==> config.mk <==
export PLATFORM = ihp-sg13g2
export DESIGN_NAME = sram_write_buffer
export DESIGN_NICKNAME = d
export VERILOG_FILES = /design/src/rtl/sram_write_buffer.sv
export SDC_FILE = /design/constraint.sdc
export NUM_CORES = 1
export LEC_CHECK = 0
export ABC_AREA = 0
export BUFFER_PORTS_ARGS = -buffer_cell sg13g2_buf_2
export CAP_MARGIN = 15
export CORE_MARGIN = 20
export CORE_UTILIZATION = 55
export DETAILED_ROUTE_END_ITERATION = 12
export PLACE_DENSITY = 0.84
export SYNTH_ARGS = -nofsm -noshare
export SYNTH_HDL_FRONTEND = slang
export SYNTH_SLANG_ARGS = --single-unit
==> constraint.sdc <==
create_clock -name clk -period 2.2 [get_ports clk]
set_clock_uncertainty 0.1 [all_clocks]
set_input_delay 0.22 -clock clk [delete_from_list [all_inputs] [get_ports clk]]
set_output_delay 0.22 -clock clk [all_outputs]
set_load 0.1 [all_outputs]
==> src/rtl/sram_write_buffer.sv <==
// Renderer write queue in front of the SRAM controller's renderer port.
// A FIFO of {addr, data}; an optional mode merges a push into the newest entry when the addresses match.
`ifndef SRAM_ADDRESS_WIDTH
`define SRAM_ADDRESS_WIDTH 16
`endif
`ifndef SRAM_DATA_WIDTH
`define SRAM_DATA_WIDTH 16
`endif

package sram_pkg;
   localparam int SRAM_ADDR_W = `SRAM_ADDRESS_WIDTH;
   localparam int SRAM_DATA_W = `SRAM_DATA_WIDTH;

   typedef struct packed {
      logic [SRAM_ADDR_W-1:0] address;
      logic                   oe_n;
      logic                   we_n;
      logic                   den;
      logic [SRAM_DATA_W-1:0] dout;
   } SramRequest_t;

   typedef struct packed {
      logic [SRAM_DATA_W-1:0] din;
      logic                   done;
   } SramResult_t;
endpackage

module sram_write_buffer
   import sram_pkg::*;
#(
   parameter int DEPTH    = 8,
   parameter int COALESCE = 1
) (
   input  logic                     clk,
   input  logic                     rst,
   input  logic                     wr_valid,
   output logic                     wr_ready,
   input  logic [SRAM_ADDR_W-1:0]   wr_addr,
   input  logic [SRAM_DATA_W-1:0]   wr_data,
   output SramRequest_t             sramRequest,
   input  SramResult_t              sramResult,
   output logic [$clog2(DEPTH):0]   count,
   output logic                     empty,
   output logic                     coalesced
);
   localparam int PW = $clog2(DEPTH);
   localparam int CW = PW + 1;

   logic [PW-1:0] head_q, head_d, tail_q, tail_d, newest, mem_idx;
   logic [CW-1:0] count_q, count_d;
   logic          coalesced_q, coalesced_d;
   logic          full, push, pop, coal_hit, enq, mem_we;

   logic [SRAM_ADDR_W-1:0] mem_addr [DEPTH];
   logic [SRAM_DATA_W-1:0] mem_data [DEPTH];

   logic unused_din;
   assign unused_din = ^sramResult.din;

   assign full     = (count_q == CW'(DEPTH));
   assign empty    = (count_q == '0);
   assign wr_ready = !full;
   assign count    = count_q;
   assign coalesced = coalesced_q;
   assign newest   = tail_q - PW'(1);

   always_comb begin
      push = wr_valid && !full;
      pop  = !empty && sramResult.done;
      // The newest entry is only safe to overwrite if it is not the head being retired right now.
      coal_hit = (COALESCE != 0) && push && !empty && (mem_addr[newest] == wr_addr)
                 && ((count_q >= CW'(2)) || !sramResult.done);
      enq  = push && !coal_hit;

      head_d      = head_q;
      tail_d      = tail_q;
      count_d     = count_q;
      coalesced_d = coal_hit;
      mem_we      = push;
      mem_idx     = coal_hit ? newest : tail_q;

      if (enq) tail_d = tail_q + PW'(1);
      if (pop) head_d = head_q + PW'(1);
      case ({enq, pop})
         2'b10:   count_d = count_q + CW'(1);
         2'b01:   count_d = count_q - CW'(1);
         default: count_d = count_q;
      endcase
   end

   always_ff @(posedge clk or posedge rst) begin
      if (rst) begin
         head_q      <= '0;
         tail_q      <= '0;
         count_q     <= '0;
         coalesced_q <= 1'b0;
      end else begin
         head_q      <= head_d;
         tail_q      <= tail_d;
         count_q     <= count_d;
         coalesced_q <= coalesced_d;
      end
   end

   // Storage is deliberately left out of reset.
   always_ff @(posedge clk) begin
      if (mem_we) begin
         mem_addr[mem_idx] <= wr_addr;
         mem_data[mem_idx] <= wr_data;
      end
   end

   always_comb begin
      sramRequest         = '0;
      sramRequest.oe_n    = 1'b1;
      sramRequest.we_n    = 1'b1;
      if (!empty) begin
         sramRequest.address = mem_addr[head_q];
         sramRequest.dout    = mem_data[head_q];
         sramRequest.we_n    = 1'b0;
         sramRequest.den     = 1'b1;
      end
   end
endmodule

Yosys cells after proc, flatten, opt, wreduce, memory -nomap -nowiden
Memory sizes are Yosys's and may differ from the RTL's.
Index checks and enable logic that the tools add are counted.
- register bits: 11
- RAM bits: 256
- bits of input ports: 52
- output and inout port bits: 42
- logic and storage cells: 35
- memories kept: 2
- memory list (name ; depth ; bits a word ; read ports ; clocked after memory_dff ; write ports ; line ; source):
    mem_addr ; 8 ; 16 ; 2 ; 0 ; 1 ; 54 ; logic [SRAM_ADDR_W-1:0] mem_addr [DEPTH];
    mem_data ; 8 ; 16 ; 1 ; 0 ; 1 ; 55 ; logic [SRAM_DATA_W-1:0] mem_data [DEPTH];
- $add $sub $neg: 5
- magnitude comparators: 1
- eq/ne operators: 4
- multiplexer cells: 6
- reductions and logical operators: 13
- operators by type and width (kind ; number):
    two-way mux 18 bit ; 1
    == test 16 bit ; 1
    two-way mux 16 bit ; 1
    case mux 4 bit (2 select lines) ; 1
    adder 3 x 1 -> 3 bit (second input constant) ; 2
    logical AND 1 bit ; 6
    adder 4 x 1 -> 4 bit (second input constant) ; 1
    == test 4 bit (second input constant) ; 1
    greater-or-equal comparator 4 x 2 -> 1 bit (second input constant) ; 1
    zero test 1 bit ; 4
    zero test 4 bit ; 1
    subtractor 4 x 1 -> 4 bit (second input constant) ; 1
    two-way mux 3 bit ; 1
    subtractor 3 x 1 -> 3 bit (second input constant) ; 1
    == test 2 x 1 -> 1 bit (second input constant) ; 1
    == test 2 bit (second input constant) ; 1
    two-way mux 1 bit ; 2
    nonzero test 2 bit ; 1
    logical OR 1 bit ; 1

Logic depth before layout (Yosys ltp)
Gate-level depths: netlist of the first run.
- depth after elaboration: 10
- depth in mapped cells: 15
- mapped depth without buffers: 9

Least setup slack after synthesis of the first run
No wires, ideal clock.
- kind: register to output
- from: reg count_q[1], in the netlist count[1]
- to: out sramRequest[10] (netlist bit)
- arrival time: 2.086 ns
- data required time: 1.880 ns
- setup slack: -0.206 ns
- cell stages (with the launch flop): 7
- buffers on the path: 3
- cell sequence: dfrbpq_1 buf_1 nor3_1 and2_1 buf_1 buf_1 a21oi_1
- RTL lines (what ; line ; source):
    start: declaration ; 50 ; logic [CW-1:0] count_q, count_d;
    start signal: assignment ; 100 ; count_q <= count_d;
    end: declaration ; 40 ; output SramRequest_t sramRequest,

Worst setup path after layout of the first run
- from: reg tail_q[1]
- to: mem mem_data[0][15] (netlist bit)
- longest elaborated chain between the ends: 6
- RTL lines (what ; line ; source):
    start: declaration ; 49 ; logic [PW-1:0] head_q, head_d, tail_q, tail_d, newest, mem_idx;
    start signal: assignment ; 99 ; tail_q <= tail_d;
    subtractor 3 x 1 -> 3 bit ; 65 ; assign newest = tail_q - PW'(1);
    memory (8 x 16 bit) ; - ;
    == test 16 bit ; 71 ; coal_hit = (COALESCE != 0) && push && !empty && (mem_addr[newest] == wr_addr)
    logical AND 1 bit ; 71 ;
    logical AND 1 bit ; 72 ; && ((count_q >= CW'(2)) || !sramResult.done);
    two-way mux 3 bit (*) ; 80 ; mem_idx = coal_hit ? newest : tail_q;
    end: declaration ; 55 ;
Every way passes the cells marked *; elsewhere a longest branch is shown, timed or not.

==> results of run 1 <==
[worst register-to-register path, stage delays in order (launching register included)]
cell	delay, ps
dfrbpq_2	230
buf_8	120
buf_8	80
or3_1	150
buf_1	100
and2_2	150
nor3_2	110
a221oi_1	90
nor4_1	190
and4_1	230
and3_2	180
buf_8	90
mux2_2	220
buf_16	120
buf_16	80
mux2_1	150
[cell type report]
cell class | instances | area share, %
tie | 257 | 5.72
sequential | 267 | 40.1
multi-input combinational | 655 | 34.2
clock buffer | 50 | 6.35
timing repair buffer | 318 | 13.4
inverter | 12 | 0.200
[layer usage]
layer	up-vias	wire length, µm	track usage [%]
Metal1	4891	-	-
Metal2	4629	29300	26.7
Metal3	309	21100	14.6
Metal4	3	2670	0.685
Metal5	-	21	0
[final timing paths]
| path | cells past startpoint | from | endpoint | slack (ps) |
|---|---|---|---|---|
| max reg2reg | 15 | tail_q[1] | mem_data[0][15] | -330 |
| min reg2reg | 1 | mem_data[5][10] | mem_data[5][10] | 220 |
| min | 3 | sramResult[0] | head_q[1] | 60 |
| max in group asynchronous | 3 | rst | head_q[1] | 1570 |
| max | 15 | tail_q[1] | mem_data[0][15] | -330 |
| min in group asynchronous | 2 | rst | count[2] | 90 |
[power by group]
group          internal (mW)  switching, mW  total, mW
Sequential              9.92           1.16       11.1
Combinational           5.86           6.09       11.9
Clock                   3.00           1.51       4.51
Total                   18.8           8.76       27.5
[Yosys cell counts (all sizes together) (4+ instances only)]
cell type / instances
buf: 117
nand3: 22
inv: 12
o21ai: 13
nand2: 55
nand2b: 43
nor4: 5
and3: 4
nand4: 9
nor2b: 10
xnor2: 17
mux2: 286
nand3b: 6
mux4: 82
dfrbpq: 267
nor2: 13
and2: 8
a21oi: 40
nor3: 14
a221oi: 8
[kinds of logic after synthesis]
logic type	Yosys count
muxes	368
DFF	267
and+or+nand+nor	200
buffers and inverters	129
AOI/OAI and AO/OA	67
xor gates and xnor gates	20
other	1
[flip-flops by register name (all words and copies together) (netlist names)]
name and flops:
count 4, mem_addr 128, tail_q 3, coalesced 1, head_q 3, mem_data 128
[stage by stage]
| step | setup TNS, ps | area, µm² |
|---|---|---|
| after floorplan | -23190 | 28100 |
| final | -70650 | 32600 |
| after CTS | -14080 | 32200 |
| after global placement | -28880 | 29000 |
| after global routing | -93240 | 32600 |
| after detailed placement | -35540 | 29000 |
[what timing repair did]
action | CTS | global route
hold buffers | 0 | 0
setup buffers | 37 | 14
pin swaps | 25 | 14
endpoints found under the hold margin | 0 | 0
endpoints found under the setup margin | 257 | 264
gates resized for setup | 81 | 37
==> metrics.cfg, run 1 <==
[run]
maxCapViolCount = 0

[status]
failed_checks = negative setup slack
status = finished with violations

[worst_setup_path]
cp_slowest_cell = dfrbpq_2
startpoint_type = flop
path_cells = buf_8 > buf_8 > or3_1 > buf_1 > and2_2 > nor3_2 > a221oi_1 > nor4_1 > and4_1 > and3_2 > buf_8 > mux2_2 > buf_16 > buf_16 > mux2_1
required_ps = 2280
cp_max_fo = 7
crit_type = flop to flop
cpPeakStageDelay_ps = 230
path_delay_family = simple AND/OR/NAND/NOR gates
arrival_ps = 2610
end_kind = flop
worst-path-buf-inv = 6
crit_top_cell = buf_8

[floorplanning]
die-height_um = 259
tap_cells = 0
initial_core_util_pct = 55.8
num_rows = 57
fp.dieW_um = 259
dieArea_mm2 = 0.0669
ioPinCount = 94
fp.coreArea_mm2 = 0.0471

[layout]
drive_gt1_share_pct = 17.3
layout_commonest_cell = mux2_1
utilization_pct = 69.3
final_nets = 1606
regArea_mm2 = 0.0131
fillCellCount = 1821
num_antenna_cells = 0
layout_common_cells = mux2_1 (279), dfrbpq_1 (265), tiehi (257), buf_1 (124), buf_2 (114)
stdcell_count = 1559
area_growth_pct = 24.2
multi_input_area_mm2 = 0.0112

[drt]
vias = 9832
post_drt_wl_per_cell_um = 34.0
drc = 0
antenna_left = 0
routed_via_density = 6.31
drt_iter0_markers = 607
wirelength_um = 53100
first_pass_iters = 4

[sta]
fin_crit_ps = 2530
holdWs_ps = 60.9
rsz0062_at_grt = yes
fin_crit_sh_pct = 115
setup_ws_ps = -328
setup_viol = 260
drv_fanout = 0
finalHoldViolCount = 0
slew_headroom_pct = 87.3
tightest_slew_ps = 318
drv_slew = 0
max_freq_mhz = 396

[synth]
synthCells = 1052
synthMuxAreaShare_pct = 31.7
avgSynthCellArea_um2 = 25.0
synth_comb_area_leader = multiplexers
ys_warn_count = 1
yosys.area_share.simple_pct = 6.93
synth_area_leaders = dfrbpq_1 (50%), mux2_1 (19%), mux4_1 (12%)
synth_xor_area_share_pct = 1.10
ys.flop_type = dfrbpq_1
synth_compound_area_share_pct = 2.56
synth_area_mm2 = 0.0263
synth_seq_cells = 267
netlist.area_leader.share_pct = 49.8
synth.distinct_cells = 38
ys_seq_area_share_pct = 49.8
synth_top_cell_by_area = dfrbpq_1

[placement]
dp_slack_ps = -207
place_inst = 1460
hpwl_um = 36400
io_buffers = 76
place.gp.congestion = 0.490

[clock_network]
root_buffer = buf_8
clk_pin_slew_ps = 30
numCtsBuffers = 43
cts_max_level = 3
cts_sinks = 267
cts_tree = built
max-clock-path-buffers = 3
clk_latency_ps = 310

[worst_hold_path]
hp-class = input port to flop

[grt]
grt_pass1_wl_um = 78000
grt_pass1_vias = 10243
grt.total_usage_pct = 10.2
antenna_found_initial = 0
grt_max_degree = 9
grt_overflow_total = 0

[power_and_ir_drop]
peakVddDrop_mv = 10.2
p_per_area_mw_per_mm2 = 844
finalPower_mw = 27.5
power_leakage_nw = 1220

(Power assumes the default switching activity.)
==> run 2, diff against run 1 <==
- CTS_BUF_LIST: not set -> sg13g2_buf_8
==> metrics.cfg, run 2 (same netlist as run 1, synthesis figures left out) <==
[floorplanning]
initial_core_util_pct = 55.8
fp.coreArea_mm2 = 0.0471
tap_cells = 0
fp.dieW_um = 259
num_rows = 57
ioPinCount = 94
dieArea_mm2 = 0.0669
die-height_um = 259

[worst_setup_path]
crit_start = tail_q[1]
crit_end = mem_data[7][3]
end_kind = flop
startpoint_type = flop
rrSetupSlack_ps = -220
crit_type = flop to flop
r2r_cells = 15
rr_startpoint = tail_q[1]
arrival_ps = 2480
required_ps = 2260
r2r_end = mem_data[7][3]
cp_max_fo = 8

[drt]
wl_metal3_um = 20400
metal4_length_um = 2090
post_drt_wl_per_cell_um = 32.9
drt_iter0_markers = 619
wirelength_um = 51100
wl_metal2_um = 28600
routed_via_density = 6.23
drc = 0
antenna_left = 0
first_pass_iters = 5
vias = 9676

[layout]
layout_commonest_cell = mux2_1
num_antenna_cells = 0
drive_gt1_share_pct = 16.7
utilization_pct = 66.7
design_area_mm2 = 0.0314
layout_common_cells = mux2_1 (279), dfrbpq_1 (266), tiehi (257), buf_1 (124), buf_2 (116)
area_growth_pct = 19.4
final_nets = 1600

[placement]
hpwl_um = 36400
dp_slack_ps = -207
place.gp.congestion = 0.490
place_area_mm2 = 0.0290
io_buffers = 76

[worst_hold_path]
hold_depth = 3
hp-class = input port to flop

[grt]
antenna_found_initial = 0
grt_pass1_vias = 9995
grt_max_degree = 9
grt_pass1_wl_um = 75000
grt_overflow_total = 0
grt.total_usage_pct = 9.72

[power_and_ir_drop]
power_switching_mw = 8.41
p_per_area_mw_per_mm2 = 820
p_int_mw = 17.3
power_leakage_nw = 1250
peakVddDrop_mv = 14.8
finalPower_mw = 25.7
power_frac_seq_pct = 43.0
power_frac_clock_pct = 11.3
p_sw_share_pct = 32.7
pwr-share-comb_pct = 45.8

[sta]
finalHoldViolCount = 0
drv_slew = 0
drv_fanout = 0
slew_headroom_pct = 87.3
setup_viol = 256
max_freq_mhz = 413
setup_ws_ps = -222
rsz0062_at_grt = yes
fin_crit_ps = 2420
tightest_slew_ps = 318
fin_crit_sh_pct = 110

[clock_network]
ctsHoldBuffers = 0
cts_tree = built
cts_sinks = 267
clk_latency_ps = 290
numCtsBuffers = 43
root_buffer = buf_8
cts_max_level = 3
max-clock-path-buffers = 3
clk_pin_slew_ps = 30

[status]
status = finished with violations
failed_checks = negative setup slack

[run]
maxCapViolCount = 0

-- run 2: worst min path at each step --
stage | to | from | slack [ps]
floorplan | mem_data[6][0] | mem_data[6][0] | 200
global route | mem_data[3][14] | wr_data[14] | 60
global placement | mem_data[6][15] | mem_data[6][15] | 210
CTS | head_q[1] | sramResult[0] | 50
finish | head_q[1] | sramResult[0] | 80
detailed placement | mem_data[0][2] | mem_data[0][2] | 210
-- run 2: area by class of cell --
type                            count  area [µm²]
Fill cell                        1982       15700
Sequential cell                   267       13100
Multi-Input combinational cell    655       11100
Timing Repair Buffer              312        4050
Tie cell                          257        1870
Clock buffer                       49        1160
Inverter                           12        65.3
Clock inverter                      2        16.3
-- run 2: worst max-delay path: stages (launching register included) --
cell      delay (ps)
dfrbpq_2         220
buf_8            100
o21ai_1          120
buf_1            150
nand2_2           60
buf_4             90
buf_1             90
nor2_2            70
a21o_1           130
nand3_1          100
nor4_2           180
and3_2           210
buf_2            100
mux2_2           280
buf_8            140
mux2_1           140
-- run 2: power by group through the flow --
stage | clock (mW) | sequential [mW] | combinational [mW]
after floorplan | 0 | 10.7 | 8.86
after global placement | 0 | 11.0 | 10.8
after global routing | 3.07 | 11.3 | 12.4
after CTS | 2.90 | 11.0 | 11.4
final | 2.90 | 11.1 | 11.8
after detailed placement | 0 | 11.1 | 11.0
-- run 2: per-layer routing --
metal	track usage, %	share of wire (%)	vias up
Metal1	-	-	4877
Metal2	25.7	56	4498
Metal3	14.2	40	297
Metal4	0.248	4.1	4
Metal5	0	0.029	-
-- run 2: what timing repair did --
action | 4_1_cts | 5_1_grt
gates resized for setup | 62 | 33
pin swaps | 16 | 20
setup buffers | 30 | 19
endpoints found under the setup margin | 256 | 263
-- run 2: metrics by stage --
| stage | setup TNS, ps | hold WS [ps] | instances |
|---|---|---|---|
| after CTS | -20880 | 48.9 | 1540 |
| after global routing | -66260 | 57.7 | 1554 |
| final | -47650 | 75.9 | 1554 |
| after detailed placement | -35540 | 211 | 1460 |
| after floorplan | -23190 | 199 | 1308 |
| after global placement | -28880 | 208 | 1460 |
